### config.mk
export PLATFORM = asap7
export DESIGN_NAME = checker_mon
export DESIGN_NICKNAME = d
export VERILOG_FILES = /design/src/rtl/checker_mon.sv
export SDC_FILE = /design/constraint.sdc
export NUM_CORES = 1
export LEC_CHECK = 0
export ABC_AREA = 1
export BUFFER_PORTS_ARGS = -buffer_cell BUFx2_ASAP7_75t_R
export CORE_ASPECT_RATIO = 1.4
export CORE_MARGIN = 2.5
export CORE_UTILIZATION = 35
export CORNER = TC
export CTS_CLUSTER_DIAMETER = 15
export DETAILED_ROUTE_END_ITERATION = 6
export PLACE_DENSITY = 0.62
export SYNTH_ARGS = -nofsm -noshare
export SYNTH_HDL_FRONTEND = slang
export SYNTH_SLANG_ARGS = --single-unit
### constraint.sdc
# times in ps, capacitances in fF
create_clock -name clk -period 440 [get_ports clk]
set_input_delay 0 -clock clk [delete_from_list [all_inputs] [get_ports clk]]
set_output_delay 0 -clock clk [all_outputs]
set_load 1 [all_outputs]
### src/rtl/checker_mon.sv
// Per-channel result checker: y must equal a|b on every enabled channel. Counts
// passing/failing samples, captures the first failure and gates channels via a delayed control FSM.
module checker_mon #(
  parameter int N      = 4,
  parameter int W      = 8,
  parameter int CNT_W  = 16,
  parameter int DLY_W  = 8,
  parameter int RST_ON = 1,
  localparam int CH_W  = (N > 1) ? $clog2(N) : 1
) (
  input  logic               clk,
  input  logic               rst,
  input  logic               smp_valid,
  input  logic [N*W-1:0]     a,
  input  logic [N*W-1:0]     b,
  input  logic [N*W-1:0]     y,
  input  logic               ctl_valid,
  output logic               ctl_ready,
  input  logic [1:0]         ctl_op,
  input  logic [N-1:0]       ctl_mask,
  input  logic [DLY_W-1:0]   ctl_dly,
  output logic [N-1:0]       ena,
  output logic [CNT_W-1:0]   pass_cnt,
  output logic [CNT_W-1:0]   fail_cnt,
  output logic               err_sticky,
  output logic               ff_valid,
  output logic [CH_W-1:0]    ff_ch,
  output logic [CNT_W-1:0]   ff_time
);

  localparam logic [N-1:0] ENA_RST = (RST_ON != 0) ? {N{1'b1}} : {N{1'b0}};

  typedef enum logic [0:0] {
    S_IDLE = 1'b0,
    S_WAIT = 1'b1
  } state_t;

  state_t             r_state;
  logic               r_ready;
  logic [N-1:0]       r_ena;
  logic [1:0]         r_op;
  logic [N-1:0]       r_mask;
  logic [DLY_W-1:0]   r_dly;
  logic [CNT_W-1:0]   r_tstamp;
  logic [CNT_W-1:0]   r_pass_cnt;
  logic [CNT_W-1:0]   r_fail_cnt;
  logic               r_err;
  logic               r_ff_valid;
  logic [CH_W-1:0]    r_ff_ch;
  logic [CNT_W-1:0]   r_ff_time;

  logic [N-1:0]       w_fail_vec;
  logic [CH_W-1:0]    w_ff_idx;
  logic               w_onoff;
  logic               w_clear;

  function automatic logic [N-1:0] f_apply(input logic [1:0] op, input logic [N-1:0] mask,
                                           input logic [N-1:0] cur);
    case (op)
      2'b01:   f_apply = cur | mask;
      2'b10:   f_apply = cur & ~mask;
      default: f_apply = cur;
    endcase
  endfunction

  assign w_onoff = (ctl_op == 2'b01) || (ctl_op == 2'b10);
  assign w_clear = ctl_valid && (r_state == S_IDLE) && (ctl_op == 2'b11);

  // Per-channel miscompare on enabled channels, and the lowest failing index
  always_comb begin
    w_fail_vec = '0;
    w_ff_idx   = '0;
    for (int i = 0; i < N; i++) begin
      w_fail_vec[i] = r_ena[i] && (y[i*W +: W] != (a[i*W +: W] | b[i*W +: W]));
    end
    for (int i = N - 1; i >= 0; i--) begin
      w_ff_idx = w_fail_vec[i] ? CH_W'(i) : w_ff_idx;
    end
  end

  // Control FSM: immediate or delayed enable/disable of channels
  always_ff @(posedge clk or posedge rst) begin
    if (rst) begin
      r_state <= S_IDLE;
      r_ready <= 1'b1;
      r_ena   <= ENA_RST;
      r_op    <= 2'b00;
      r_mask  <= '0;
      r_dly   <= '0;
    end else begin
      case (r_state)
        S_IDLE: begin
          if (ctl_valid && w_onoff) begin
            if (ctl_dly == '0) begin
              r_ena <= f_apply(ctl_op, ctl_mask, r_ena);
            end else begin
              // counts remaining edges after the next one, so the update lands at accept+D
              r_op    <= ctl_op;
              r_mask  <= ctl_mask;
              r_dly   <= ctl_dly - DLY_W'(1);
              r_state <= S_WAIT;
              r_ready <= 1'b0;
            end
          end
        end
        S_WAIT: begin
          if (r_dly == '0) begin
            r_ena   <= f_apply(r_op, r_mask, r_ena);
            r_state <= S_IDLE;
            r_ready <= 1'b1;
          end else begin
            r_dly <= r_dly - DLY_W'(1);
          end
        end
        default: begin
          r_state <= S_IDLE;
          r_ready <= 1'b1;
        end
      endcase
    end
  end

  // Free-running timestamp
  always_ff @(posedge clk or posedge rst) begin
    if (rst) begin
      r_tstamp <= '0;
    end else begin
      r_tstamp <= r_tstamp + CNT_W'(1);
    end
  end

  // Sample scoring, first-fail capture and clear
  always_ff @(posedge clk or posedge rst) begin
    if (rst) begin
      r_pass_cnt <= '0;
      r_fail_cnt <= '0;
      r_err      <= 1'b0;
      r_ff_valid <= 1'b0;
      r_ff_ch    <= '0;
      r_ff_time  <= '0;
    end else if (w_clear) begin
      r_pass_cnt <= '0;
      r_fail_cnt <= '0;
      r_err      <= 1'b0;
      r_ff_valid <= 1'b0;
      r_ff_ch    <= '0;
      r_ff_time  <= '0;
    end else if (smp_valid && (|r_ena)) begin
      if (|w_fail_vec) begin
        if (r_fail_cnt != '1) begin
          r_fail_cnt <= r_fail_cnt + CNT_W'(1);
        end
        r_err <= 1'b1;
        if (!r_ff_valid) begin
          r_ff_valid <= 1'b1;
          r_ff_ch    <= w_ff_idx;
          r_ff_time  <= r_tstamp;
        end
      end else if (r_pass_cnt != '1) begin
        r_pass_cnt <= r_pass_cnt + CNT_W'(1);
      end
    end
  end

  assign ctl_ready  = r_ready;
  assign ena        = r_ena;
  assign pass_cnt   = r_pass_cnt;
  assign fail_cnt   = r_fail_cnt;
  assign err_sticky = r_err;
  assign ff_valid   = r_ff_valid;
  assign ff_ch      = r_ff_ch;
  assign ff_time    = r_ff_time;

endmodule

### asap7_excerpts/config.mk
# Some lines of asap7/config.mk
# A value set with ?= is a default, which the design's own settings replace.
export DONT_USE_CELLS          = *x1p*_ASAP7* *xp*_ASAP7*
export DONT_USE_CELLS          += SDF* ICG*
export IO_PLACER_H             ?= M4
export IO_PLACER_V             ?= M5
export PLACE_DENSITY ?= 0.60
export MIN_ROUTING_LAYER       ?= M2
export MIN_CLK_ROUTING_LAYER   ?= M4
export MAX_ROUTING_LAYER       ?= M7
### asap7_excerpts/tech.lef
# Some lines of asap7/lef/asap7_tech_1x_201209.lef
LAYER M2
  TYPE ROUTING ;
  DIRECTION HORIZONTAL ;
  WIDTH 0.018 ;
  PITCH 0.045 0.036 ;
END M2
LAYER M3
  TYPE ROUTING ;
  DIRECTION VERTICAL ;
  PITCH 0.036 ;
  WIDTH 0.018 ;
END M3
LAYER M4
  TYPE ROUTING ;
  DIRECTION HORIZONTAL ;
  PITCH 0.048 ;
  WIDTH 0.024 ;
END M4
LAYER M5
  TYPE ROUTING ;
  DIRECTION VERTICAL ;
  PITCH 0.048 ;
  WIDTH 0.024 ;
END M5
LAYER M6
  TYPE ROUTING ;
  DIRECTION HORIZONTAL ;
  PITCH 0.064 ;
  WIDTH 0.032 ;
END M6
LAYER M7
  TYPE ROUTING ;
  DIRECTION VERTICAL ;
  PITCH 0.064 ;
  WIDTH 0.032 ;
  TYPE ROUTING ;
  DIRECTION VERTICAL ;
END M7
# Some lines of asap7/lef/asap7sc7p5t_28_R_1x_220121a.lef
SITE asap7sc7p5t
  CLASS CORE ;
  SIZE 0.054 BY 0.270 ;
END asap7sc7p5t
### asap7_excerpts/setRC.tcl
# Some lines of asap7/setRC.tcl
# Resistance in kohm and capacitance in fF, per um of wire. Final timing uses extracted values instead.
set_layer_rc -layer M2 -resistance 4.62311E-02 -capacitance 1.84542E-01
set_layer_rc -layer M3 -resistance 3.63251E-02 -capacitance 1.53955E-01
set_layer_rc -layer M4 -resistance 2.03083E-02 -capacitance 1.89434E-01
set_layer_rc -layer M5 -resistance 1.93005E-02 -capacitance 1.71593E-01
set_layer_rc -layer M6 -resistance 1.18619E-02 -capacitance 1.76146E-01
set_layer_rc -layer M7 -resistance 1.25311E-02 -capacitance 1.47030E-01
set_wire_rc -signal -resistance 3.23151E-02 -capacitance 1.73323E-01
set_wire_rc -clock -resistance 5.13971E-02 -capacitance 1.44549E-01
### asap7_excerpts/cells.lib
/* An excerpt, not the whole library; the values are those that the flow read. It holds, for a
   selection of cell families, the type with the most total area after synthesis (run 1). Some cells
   of the worst setup path after layout (run 1) are included. Delay tables are given for some arcs
   of that path. Further tables are examples, with their first few index points only. All files have
   the units and conditions of the first. Other cells, attributes and tables are omitted. */
/* asap7/lib/NLDM/asap7sc7p5t_SEQ_RVT_TT_nldm_220123.lib */
library (asap7sc7p5t_SEQ_RVT_TT_nldm_220123) {
  delay_model : table_lookup;
  capacitive_load_unit (1,ff);
  leakage_power_unit : "1pW";
  time_unit : "1ps";
  voltage_unit : "1V";
  input_threshold_pct_fall : 50;
  input_threshold_pct_rise : 50;
  nom_temperature : 25;
  nom_voltage : 0.7;
  output_threshold_pct_fall : 50;
  output_threshold_pct_rise : 50;
  slew_lower_threshold_pct_fall : 10;
  slew_lower_threshold_pct_rise : 10;
  slew_upper_threshold_pct_fall : 90;
  slew_upper_threshold_pct_rise : 90;
  operating_conditions (PVT_0P7V_25C) {
    process : 1;
    temperature : 25;
    voltage : 0.7;
  }
  power_lut_template (passive_power_template_7x1) {
    variable_1 : input_transition_time;
  }
  cell (DFFASRHQNx1_ASAP7_75t_R) {
    area : 0.37908;
    leakage_power () {
      value : 288.555;
    }
    pin (QN) {
      direction : output;
      function : "IQN";
      max_capacitance : 46.08;
    }
    pin (CLK) {
      direction : input;
      capacitance : 0.462899;
      rise_capacitance : 0.462899;
      fall_capacitance : 0.461096;
      internal_power () {
        when : "(!D * !RESETN * !SETN * !QN)";
        rise_power (passive_power_template_7x1) {
          index_1 ("5, 10, 20");
          values ( \
            "0.267014, 0.264108, 0.259228" \
          );
        }
      }
    }
    pin (D) {
      direction : input;
      capacitance : 0.561679;
      rise_capacitance : 0.561679;
      fall_capacitance : 0.558755;
    }
    pin (RESETN) {
      direction : input;
      capacitance : 0.73979;
      rise_capacitance : 0.73979;
      fall_capacitance : 0.737324;
    }
    pin (SETN) {
      direction : input;
      capacitance : 1.07945;
      rise_capacitance : 1.07724;
      fall_capacitance : 1.07945;
    }
    ff (IQN,IQNN) {
      clear : "!SETN";
      clocked_on : "CLK";
      next_state : "!D";
      preset : "!RESETN";
    }
  }
}
/* asap7/lib/NLDM/asap7sc7p5t_SIMPLE_RVT_TT_nldm_211120.lib.gz */
library (asap7sc7p5t_SIMPLE_RVT_TT_nldm_211120) {
  lu_table_template (delay_template_7x7_x1) {
    variable_1 : input_net_transition;
    variable_2 : total_output_net_capacitance;
  }
  cell (NAND2x1_ASAP7_75t_R) {
    area : 0.08748;
    leakage_power () {
      value : 91.2355;
    }
    pin (Y) {
      direction : output;
      function : "(!A) + (!B)";
      max_capacitance : 46.08;
      timing () {
        related_pin : "B";
        timing_sense : negative_unate;
        timing_type : combinational;
        cell_fall (delay_template_7x7_x1) {
          index_1 ("5, 10, 20, 40, 80, 160, 320");
          index_2 ("0.72, 1.44, 2.88, 5.76, 11.52, 23.04, 46.08");
          values ( \
            "6.5223, 8.65977, 12.8212, 21.0656, 37.5115, 70.413, 136.198", \
            "8.14373, 10.2745, 14.4145, 22.6994, 39.1016, 72.107, 137.834", \
            "10.2158, 13.1088, 17.7457, 25.9856, 42.3784, 75.3163, 141.036", \
            "12.9037, 16.8992, 23.1671, 32.7547, 49.335, 82.1571, 147.899", \
            "15.9811, 21.3879, 30.0204, 43.0511, 62.8081, 95.4389, 161.352", \
            "19.2702, 26.6206, 38.4652, 56.308, 82.4591, 122.475, 188.335", \
            "21.6028, 31.7518, 47.6553, 72.2157, 108.6, 161.703, 241.635" \
          );
        }
      }
    }
    pin (A) {
      direction : input;
      capacitance : 0.990183;
      rise_capacitance : 0.990183;
      fall_capacitance : 0.953971;
    }
    pin (B) {
      direction : input;
      capacitance : 0.990331;
      rise_capacitance : 0.988843;
      fall_capacitance : 0.990331;
    }
  }
  cell (NOR2x1_ASAP7_75t_R) {
    area : 0.08748;
    leakage_power () {
      value : 82.0628;
    }
    pin (Y) {
      direction : output;
      function : "(!A * !B)";
      max_capacitance : 46.08;
      timing () {
        related_pin : "B";
        timing_sense : negative_unate;
        timing_type : combinational;
        cell_fall (delay_template_7x7_x1) {
          index_1 ("5, 10, 20, 40, 80, 160, 320");
          index_2 ("0.72, 1.44, 2.88, 5.76, 11.52, 23.04, 46.08");
          values ( \
            "7.43746, 9.9339, 14.7059, 24.0768, 42.7838, 80.1094, 154.764", \
            "9.06089, 11.5417, 16.4448, 25.7787, 44.5342, 81.8424, 156.466", \
            "11.6821, 14.8341, 19.867, 29.299, 48.0189, 85.2409, 159.968", \
            "15.2783, 19.5744, 26.2043, 36.3938, 55.0684, 92.5107, 166.811", \
            "20.1884, 25.9605, 35.1044, 48.7026, 69.7167, 107.044, 181.205", \
            "26.9752, 34.8514, 47.2917, 66.0905, 94.0984, 135.964, 210.14", \
            "36.3657, 47.0843, 63.6853, 89.4632, 127.108, 184.665, 268.804" \
          );
        }
      }
    }
    pin (A) {
      direction : input;
      capacitance : 1.00136;
      rise_capacitance : 0.963743;
      fall_capacitance : 1.00136;
    }
    pin (B) {
      direction : input;
      capacitance : 1.01718;
      rise_capacitance : 1.01718;
      fall_capacitance : 1.01471;
    }
  }
}
**Use of the excerpt's cells after synthesis (run 1)**

Cells by type:

| cell | count | area (um^2) |
|---|---|---|
| DFFASRHQNx1 | 87 | 32.980 |
| NAND2x1 | 130 | 11.372 |
| NOR2x1 | 117 | 10.235 |
| types not in the excerpt (29) | 400 | 42.282 |
| total | 734 | 96.870 |

**Cell delays on the worst setup path of the routed design (run 1)**

Loads are pin plus wire capacitance. Wire resistance can move a delay away from a plain table lookup.

- Path kind: flip-flop to flip-flop
- Launch clock arrival: 65.3 ps

Arc by arc:

| cell | timing arc | edges | input wire delay (ps) | slew at the input (ps) | output load (fF) | arc delay (ps) | output arrival (ps) |
|---|---|---|---|---|---|---|---|
| DFFASRHQNx1 | CLK to QN | rise to rise | 0.0 | 26.2 | 2.14 | 67.4 | 132.6 |
| BUFx3 | A to Y | rise to rise | 0.2 | 33.1 | 8.49 | 33.7 | 166.5 |
| AND4x1 | B to Y | rise to rise | 0.2 | 30.6 | 3.18 | 45.8 | 212.5 |
| BUFx3 | A to Y | rise to rise | 0.3 | 36.4 | 32.76 | 54.3 | 267.0 |
| NOR2x1 | B to Y | rise to fall | 11.8 | 117.6 | 11.96 | 82.3 | 361.1 |
| AOI21x1 | B to Y | fall to rise | 0.7 | 104.5 | 3.19 | 45.1 | 406.8 |
| NAND2x1 | B to Y | rise to fall | 0.2 | 54.8 | 1.31 | 17.7 | 424.8 |
| OAI21x1 | B to Y | fall to rise | 0.1 | 21.1 | 0.69 | 10.1 | 435.0 |

- Arrival: 435.1 ps
- Data required time: 488.0 ps
- Slack: 53.0 ps

==> results.ini, run 1 <==
[setup_path]
cp_slowest_stage_delay_ps = 82
cp_common_cell = BUFx3
reg2reg_slack_ps = 53
cp.required_ps = 488
path_depth = 7
worstPathCellList = BUFx3 > AND4x1 > BUFx3 > NOR2x1 > AOI21x1 > NAND2x1 > OAI21x1
cp_max_fo = 25
crit_type = reg -> reg
crit_buf_inv = 2
crit_family = simple AND/OR/NAND/NOR gates
timing.rr.end = ff_ch[1]
start_kind = register
critPathLaunch = r_state
timing.rr.start = r_state
rr_worst_depth = 7
crit_end = ff_ch[1]
worstPathArrival_ps = 435
endpoint_kind = register
crit_slowest_cell = NOR2x1

[cts]
cts_buffers = 9
cts_tree = built
clock_path_buffers = 2
cts_resized = 0
htreeDepth = 3
cts_sinks = 87
postCtsSetupBuffers = 0
cts-root-buf = BUFx4
hold_buffers = 31
clkSlewWorstSetupHoldPaths_ps = 26
clk_latency_ps = 66

[die]
pin_count = 171
rows = 72
start_util = 0.356
die_h_um = 24.7
die_w_um = 19.1
core_area_um2 = 272
die-area_um2 = 470

[layout]
syn_to_final_growth_pct = 23.8
stdcell_count = 1172
n_antenna_cell = 0
fill_cells = 1481
nets = 1137
drive_gt1_frac = 0.354
final_area_um2 = 120

[drt]
drtIter0Drc = 122
drc = 0
drt_first_pass_iters = 4
vias = 6606
antenna_left = 0
vias_per_cell = 5.64
wl_um = 2160
routedWlPerCell_um = 1.84

[synth]
yosys.area.top_type_share = 0.340
synth-seq-area-share = 0.340
syn_area_per_cell_um2 = 0.132
synth_cell_type_count = 32
synthCells = 734
yosysTopAreaCell = DFFASRHQNx1
async_flop_share = 1.00
yosys_warnings = 1
synth_area_um2 = 96.9
synthFlopType = DFFASRHQNx1
synth_area_leaders = DFFASRHQNx1, NAND2x1, NOR2x1
synth-seq-cells = 87

[timing]
max_slew_margin = 0.568
hold_violations = 0
tns_ps = 0
fin_crit_ps = 387
grt_setup_unrepaired = false
post-route-period-util = 0.880
skew_ps = 4.24
worstMarginPinSlew_ps = 138
drv_slew = 0
setup_violations = 0
max_freq_mhz = 2580

[place]
io_buffers = 170
hpwlAfterDp_um = 1790
gp_congestion = 0.528
dp_cells = 1125
postPlaceCellArea_um2 = 116

[hold_path]
min_path_type = in -> reg

[grt]
grt.total_usage = 0.0556
grt_first_pass_wirelength_um = 3350
grt_pass1_vias = 6431
grt_overflow = 0
grt_max_degree = 30

[power]
cellPowerDensity_nw_per_um2 = 7500
vdd_drop_max_uv = 1850
p_leak_uw = 0.0873

[outcome]
outcome = finished, final reports clean

[flow_run]
maxCapViolations = 0

## power by group
group | switching, uW | internal [uW]
registers | 52.5 | 253
logic | 235 | 228
clock network | 84.7 | 46.7
## tightest hold or removal path: stages
cell and delay (ps):
BUFx2 13, BUFx2 21, BUFx2 21, NOR2x1 12
AO21x1 20
## state kept, by name, indices dropped and copies added (netlist names)
| name | cells |
|---|---|
| ff_valid | 1 |
| ff_ch | 2 |
| r_mask | 4 |
| r_op | 2 |
| pass_cnt | 16 |
| r_dly | 8 |
| fail_cnt | 16 |
| ctl_ready | 1 |
| r_tstamp | 16 |
| ena | 4 |
| ff_time | 16 |
| r_state | 1 |
## per-stage QoR
step | setup slack [ps] | total power [uW] | hold slack, ps | util
3_3_place_gp | 52.7 | 764 | 30.5 | 0.427
6_report | 53.0 | 899 | 4.91 | 0.441
5_1_grt | 38.2 | 944 | 0.573 | 0.441
3_5_place_dp | 45.9 | 767 | 30.7 | 0.427
4_1_cts | 48.0 | 911 | 0.295 | 0.441
2_1_floorplan | 101 | 670 | 8.55 | -
## Yosys cell counts (3+ instances only)
cell,instances
INVx1,94
AND2x2,12
AND3x1,21
XOR2x2,53
XNOR2x2,33
NOR2x2,8
NOR2x1,117
BUFx2,11
NAND2x2,10
OR3x1,4
INVx2,4
NAND2x1,130
AO21x1,34
AO32x1,3
OAI21x1,38
OA21x2,12
NAND3x1,11
DFFASRHQNx1,87
AOI21x1,31
## layout by cell type, fill, tap and decap left out, types with 8 or more instances in the layout
cell and count:
BUFx2 203, BUFx4 9, NOR2x1 117, NAND2x2 10, XNOR2x2 33, NAND3x1 11
OA21x2 12, AOI21x1 31, INVx1 93, TIEHIx1 87, XOR2x2 53, NAND2x1 130
NOR2x2 8, AO21x1 34, AND3x1 21, AND2x2 12, OAI21x1 38, DFFASRHQNx1 87
## cells by family after synthesis
logic type / synth area share
buffers and inverters: 0.0628
AND/OR/NAND/NOR: 0.322
XOR/XNOR: 0.142
other: 0.000452
flip-flops: 0.340
AO/OA/AOI/OAI: 0.132
## layer usage
metal	wire [um]	global-route usage	up-vias
M2	747	0.102	3491
M7	0	0	-
M5	94	0.0186	0
M3	972	0.106	298
M6	0	0	0
M1	-	-	2757
M4	343	0.0471	60
## how the worst min path moves through the flow
stage                startpoint        end  slack, ps  cells after the start
floorplan             ctl_op[0]    r_op[0]          9                      2
global placement    ctl_mask[2]  r_mask[2]         30                      2
detailed placement  ctl_mask[2]  r_mask[2]         31                      2
CTS                   ctl_op[0]    r_op[1]        0.3                      5
global route          ctl_op[0]    r_op[1]        0.6                      5
finish                ctl_op[0]    r_op[1]          5                      5
## area by class of cell
class | count | area [um2] | area share
tie cells | 87 | 3.81 | 0.0317
repair buffers | 208 | 15.3 | 0.128
inverters | 98 | 4.37 | 0.0365
well taps | 144 | 4.20 | 0.0350
flip-flops and latches | 87 | 33.0 | 0.275
multi-input cells | 532 | 57.8 | 0.482
clock buffers | 11 | 1.06 | 0.00888
clock inverters | 5 | 0.408 | 0.00340
(Power assumes the default switching activity.)
==> run 2: changes to the inputs <==
--- a/config.mk
+++ b/config.mk
@@ -9,11 +9,13 @@
 export BUFFER_PORTS_ARGS = -buffer_cell BUFx2_ASAP7_75t_R
 export CORE_ASPECT_RATIO = 1.4
 export CORE_MARGIN = 2.5
-export CORE_UTILIZATION = 35
+export CORE_UTILIZATION = 33
 export CORNER = TC
 export CTS_CLUSTER_DIAMETER = 15
 export DETAILED_ROUTE_END_ITERATION = 6
-export PLACE_DENSITY = 0.62
+export GPL_TIMING_DRIVEN = 0
+export PLACE_DENSITY = 0.6
+export RECOVER_POWER = 100
 export SYNTH_ARGS = -nofsm -noshare
 export SYNTH_HDL_FRONTEND = slang
 export SYNTH_SLANG_ARGS = --single-unit
==> run 2 against run 1 <==
Effect of this change:
- clock skew down 0.077 ps
- final area rose by 0.44%
- first-iteration DRC count fell by 34%
- highest routed layer unchanged
- setup slack got worse by 7.2 ps
- largest power group unchanged
- sequential cell count stayed put
- via count up 0.45%
- wire length shrank 0.19%
- final cell count is 1.2% higher
==> results.ini, run 2 (same netlist as run 1, synthesis figures left out) <==
[drt]
vias_per_cell = 5.60
wl_um = 2160
routedWlPerCell_um = 1.82
wl_m4_um = 307
wl_m3_um = 987
drt_first_pass_iters = 4
antenna_left = 0
vias = 6636
drtIter0Drc = 81
drc = 0
m2_length_um = 770

[grt]
grt_max_degree = 43
grt_first_pass_wirelength_um = 3370
grt.total_usage = 0.0530
grt_pass1_vias = 6482
grt_overflow = 0

[die]
rows = 74
start_util = 0.336
pin_count = 171
die-area_um2 = 492
die_h_um = 25.3
die_w_um = 19.5
core_area_um2 = 288

[layout]
n_antenna_cell = 0
fill_cells = 1618
drive_gt1_frac = 0.349
syn_to_final_growth_pct = 24.3
multi_input_area_um2 = 57.1
stdcell_count = 1186
mostFrequentLayoutCells = BUFx2, NAND2x1, NOR2x1, INVx1
nets = 1147
final_common_cell = BUFx2
regArea_um2 = 33.0

[timing]
drv_slew = 0
worstMarginPinSlew_ps = 197
grt_setup_unrepaired = false
fin_crit_ps = 394
setup_violations = 0
max_freq_mhz = 2540
post-route-period-util = 0.896
skew_ps = 4.16
hold_violations = 0
max_slew_margin = 0.385

[power]
cellPowerDensity_nw_per_um2 = 7590
vdd_drop_max_uv = 2210
power.internal_uw = 551
p_leak_uw = 0.0883
power_switching_uw = 363
power_uw = 914
netSwitchingFraction = 0.397
p_seq_frac = 0.332
comb_power_share = 0.505
pwr-share-clk = 0.163

[place]
dp_cells = 1140
gp_congestion = 0.527
io_buffers = 170
hpwlAfterDp_um = 1830

[outcome]
outcome = finished, final reports clean

[setup_path]
rr_worst_depth = 11
crit_end = fail_cnt[3]
timing.rr.end = fail_cnt[3]
timing.rr.start = fail_cnt[0]
critPathLaunch = fail_cnt[0]
start_kind = register
reg2reg_slack_ps = 46
endpoint_kind = register
crit_type = reg -> reg
cp_max_fo = 10
cp.required_ps = 487
worstPathArrival_ps = 441

[cts]
postCtsSetupBuffers = 0
clkSlewWorstSetupHoldPaths_ps = 27
clk_latency_ps = 66
cts-root-buf = BUFx4
clock_path_buffers = 2
cts_tree = built
cts_sinks = 87
htreeDepth = 3
cts_buffers = 9

[flow_run]
maxCapViolations = 0

[hold_path]
min_path_type = in -> reg

[run 2: cell count changes in the layout (fill, tap and decap cells not counted), moves of 3 or more]
cell    change
BUFx3       -6
NOR2x2      -6
BUFx2      +15
INVx1       +3
NOR2x1      +6
[run 2: timing repair]
item                                    CTS  global route
endpoints found under the hold margin   102             1
gates resized for setup                   0             0
hold buffers                             29             1
endpoints found under the setup margin    0             0
[run 2: cell type report]
cell class,count,share of cell area
Tap cell,148,0.0358
Inverter,98,0.0358
Multi-Input combinational cell,532,0.474
Buffer,16,0.0119
Sequential cell,87,0.274
Timing Repair Buffer,202,0.122
Clock buffer,14,0.0134
Clock inverter,2,0.00121
Tie cell,87,0.0316
[run 2: worst min-delay path by stage]
stage	start	endpoint	slack [ps]	cells after the start
after floorplan	ctl_op[0]	r_op[0]	9	2
after global placement	ctl_mask[2]	r_mask[2]	31	2
after detailed placement	rst	fail_cnt[6]	19	2
after CTS	ctl_dly[3]	r_dly[3]	0.1	4
after global routing	ctl_mask[3]	r_mask[3]	3	5
final	smp_valid	fail_cnt[15]	5	5
[run 2: metal layers]
| layer | global-route usage | vias to the layer above | part of all wire |
|---|---|---|---|
| M5 | 0.0180 | 0 | 0.041 |
| M2 | 0.0970 | 3515 | 0.36 |
| M1 | - | 2778 | - |
| M7 | 0 | - | 0 |
| M6 | 0 | 0 | 0 |
| M3 | 0.104 | 272 | 0.46 |
| M4 | 0.0418 | 71 | 0.14 |
[run 2: metrics by stage]
| step | TNS [ps] | worst slack (ps) | utilization | area (um2) | hold WS [ps] |
|---|---|---|---|---|---|
| after CTS | 0 | 74.9 | 0.424 | 122 | 0.134 |
| after floorplan | 0 | 101 | - | 101 | 8.55 |
| after global routing | 0 | 30.7 | 0.418 | 120 | 2.83 |
| final | 0 | 45.8 | 0.418 | 120 | 5.28 |
| after global placement | -159 | -33.0 | 0.407 | 117 | 30.5 |
| after detailed placement | 0 | 81.4 | 0.410 | 118 | 18.8 |
[run 2: worst max-delay path: stages (launching register included)]
cell,delay (ps)
DFFASRHQNx1,79
NOR2x1,26
INVx2,11
OR3x2,39
NOR2x1,33
NAND3x2,28
NOR2x2,19
AND2x2,28
AOI21x1,10
BUFx2,44
BUFx6f,36
OAI21x1,14
[run 2: power by group through the flow]
stage	logic, uW	clock network, uW	registers (uW)
floorplan	366	0	304
global placement	455	0	311
detailed placement	460	0	310
CTS	474	154	305
global route	491	160	308
finish	462	149	304
==> run 3: changes to the inputs <==
--- a/config.mk
+++ b/config.mk
@@ -5,7 +5,6 @@
 export SDC_FILE = /design/constraint.sdc
 export NUM_CORES = 1
 export LEC_CHECK = 0
-export ABC_AREA = 1
 export BUFFER_PORTS_ARGS = -buffer_cell BUFx2_ASAP7_75t_R
 export CORE_ASPECT_RATIO = 1.4
 export CORE_MARGIN = 2.5
@@ -14,8 +13,9 @@
 export CTS_CLUSTER_DIAMETER = 15
 export DETAILED_ROUTE_END_ITERATION = 6
 export GPL_TIMING_DRIVEN = 0
-export PLACE_DENSITY = 0.6
+export PLACE_DENSITY = 0.61
 export RECOVER_POWER = 100
+export SLEW_MARGIN = 20
 export SYNTH_ARGS = -nofsm -noshare
 export SYNTH_HDL_FRONTEND = slang
 export SYNTH_SLANG_ARGS = --single-unit
==> run 3 against run 2 <==
Effect of this change:
- die area fell by 13%
- core utilization grew 2.2 points
- clock skew increased by 0.75 ps
- wire length rose by 1.8%
- fmax down 4.5%
- register-to-register slack lost 19 ps
- synthesized cell count shrank 21%
- non-clock buffer count increased by 13
- final area is 13% lower
- power decreased by 3.1%
- via count increased by 1.1%
- critical endpoint is now pass_cnt[2]
==> results.ini, run 3 <==
[outcome]
outcome = finished, final reports clean

[power]
vdd_drop_max_uv = 2380
cellPowerDensity_nw_per_um2 = 8470
p_leak_uw = 0.0782
power_uw = 885

[die]
core_area_um2 = 237
rows = 67
start_util = 0.339
pin_count = 171
die-area_um2 = 427
die_h_um = 23.5
die_w_um = 18.2

[cts]
cts-root-buf = BUFx4
clock_path_buffers = 2
clkSlewWorstSetupHoldPaths_ps = 26
cts_tree = built
cts_buffers = 9
clk_latency_ps = 66
cts_sinks = 87
htreeDepth = 3

[grt]
grt_overflow = 0
grt_pass1_vias = 6371
grt.total_usage = 0.0620
grt_max_degree = 34
grt_first_pass_wirelength_um = 3370

[layout]
fill_cells = 1292
stdcell_count = 1024
nets = 1000
mostFrequentLayoutCells = BUFx2, DFFASRHQNx1, TIEHIx1, INVx1, OR3x1
regArea_um2 = 33.0
final_common_cell = BUFx2
final_area_um2 = 105
n_antenna_cell = 0
drive_gt1_frac = 0.373
syn_to_final_growth_pct = 30.1
multi_input_area_um2 = 42.4

[timing]
setup_violations = 0
skew_ps = 4.91
max_slew_margin = 0.511
post-route-period-util = 0.938
fin_ws_ps = 27.3
hold_violations = 0
grt_setup_unrepaired = false
worstMarginPinSlew_ps = 156
drv_slew = 0
max_freq_mhz = 2420
fin_crit_ps = 413

[setup_path]
cp_common_cell = OR5x1
crit_type = reg -> reg
worstPathCellList = OR5x1 > OR4x2 > OR5x1 > OR3x1 > AND4x1 > AO21x1 > OA211x2
crit_buf_inv = 0
cp_max_fo = 7
worstPathArrival_ps = 472
crit_family = simple AND/OR/NAND/NOR gates
crit_slowest_cell = DFFASRHQNx1
cp.required_ps = 499
start_kind = register
endpoint_kind = register
cp_slowest_stage_delay_ps = 80

[drt]
vias_per_cell = 6.55
drc = 0
routedWlPerCell_um = 2.14
drt_first_pass_iters = 4
wl_um = 2190
antenna_left = 0
vias = 6708
drtIter0Drc = 140

[synth]
synth_area_um2 = 80.4
yosysMostFrequentCell = DFFASRHQNx1
yosys.area.top_type_share = 0.410
synth_cell_type_count = 38
synthTopCellsByCount = DFFASRHQNx1, INVx1, OR3x1
synthFlopType = DFFASRHQNx1
yosys_warnings = 1
synth-seq-area-share = 0.410
async_flop_share = 1.00
synthCells = 579
synth_area_leaders = DFFASRHQNx1, OAI21x1, OR3x1
syn_area_per_cell_um2 = 0.139
yosysTopAreaCell = DFFASRHQNx1
synth-seq-cells = 87

[flow_run]
maxCapViolations = 0

[hold_path]
min_path_type = in -> reg

[place]
hpwlAfterDp_um = 1820
postPlaceCellArea_um2 = 101
dp_cells = 971
gp_congestion = 0.536
io_buffers = 170
pre_cts_ws_ps = 41.7

## run 3: logic make-up (layout without fill, tap and decap cells)
| group | Yosys count | after routing | share of synthesized area |
|---|---|---|---|
| flops | 87 | 87 | 0.410 |
| other cells | 1 | 87 | 0.000544 |
| simple gates | 214 | 214 | 0.250 |
| buf+inv | 93 | 318 | 0.0611 |
| xor+xnor | 22 | 22 | 0.0439 |
| compound gates | 162 | 162 | 0.234 |
## run 3: path summary, 6_finish.rpt
| kind | startpoint | endpoint | slack (ps) | cells past startpoint |
|---|---|---|---|---|
| max in group asynchronous | rst | ena[2] | 246 | 7 |
| min in group asynchronous | rst | ff_time[1] | 28 | 6 |
| setup reg to reg | pass_cnt[0] | pass_cnt[2] | 27 | 7 |
| setup / recovery | pass_cnt[0] | pass_cnt[2] | 27 | 7 |
| hold / removal | ctl_dly[3] | r_dly[3] | 5 | 5 |
| hold reg to reg | r_dly[1] | r_dly[1] | 57 | 1 |
## run 3: worst min-delay path: cells and delay by family
family / cells / cell delay (ps)
compound gates: 2 / 33
simple gates: 1 / 18
buf+inv: 2 / 36
## run 3: layer usage
metal | routed length [um] | global-route usage | up-vias
M7 | 0 | 0 | -
M1 | - | - | 2566
M4 | 211 | 0.0280 | 162
M6 | 0 | 0 | 6
M5 | 222 | 0.0381 | 8
M3 | 1050 | 0.124 | 351
M2 | 711 | 0.115 | 3615
## run 3: per-stage QoR
step           TNS (ps)  utilization  hold slack, ps
6_report              0        0.440            5.08
5_1_grt               0        0.440           0.399
4_1_cts               0        0.443          0.0802
3_5_place_dp          0        0.426            25.4
3_3_place_gp       -103        0.423            30.5
2_1_floorplan         0            -            10.7
## run 3: area by class of cell
| type | count | share of cell area |
|---|---|---|
| multi-input cells | 398 | 0.405 |
| flip-flops and latches | 87 | 0.315 |
| repair buffers | 210 | 0.146 |
| well taps | 134 | 0.0374 |
| tie cells | 87 | 0.0364 |
| inverters | 72 | 0.0301 |
| plain buffers | 21 | 0.0158 |
| clock buffers | 12 | 0.0109 |
| clock inverters | 3 | 0.00237 |
## run 3: timing repair
item,in CTS,in global routing
hold buffers,37,1
hold endpoints to repair,54,1
gates resized for setup,0,0
setup buffers,0,0
## run 3: where the power goes
group          total (uW)  internal [uW]  switching (uW)
clock                 126           46.9            79.0
combinational         468            221             246
sequential            292            245            46.7
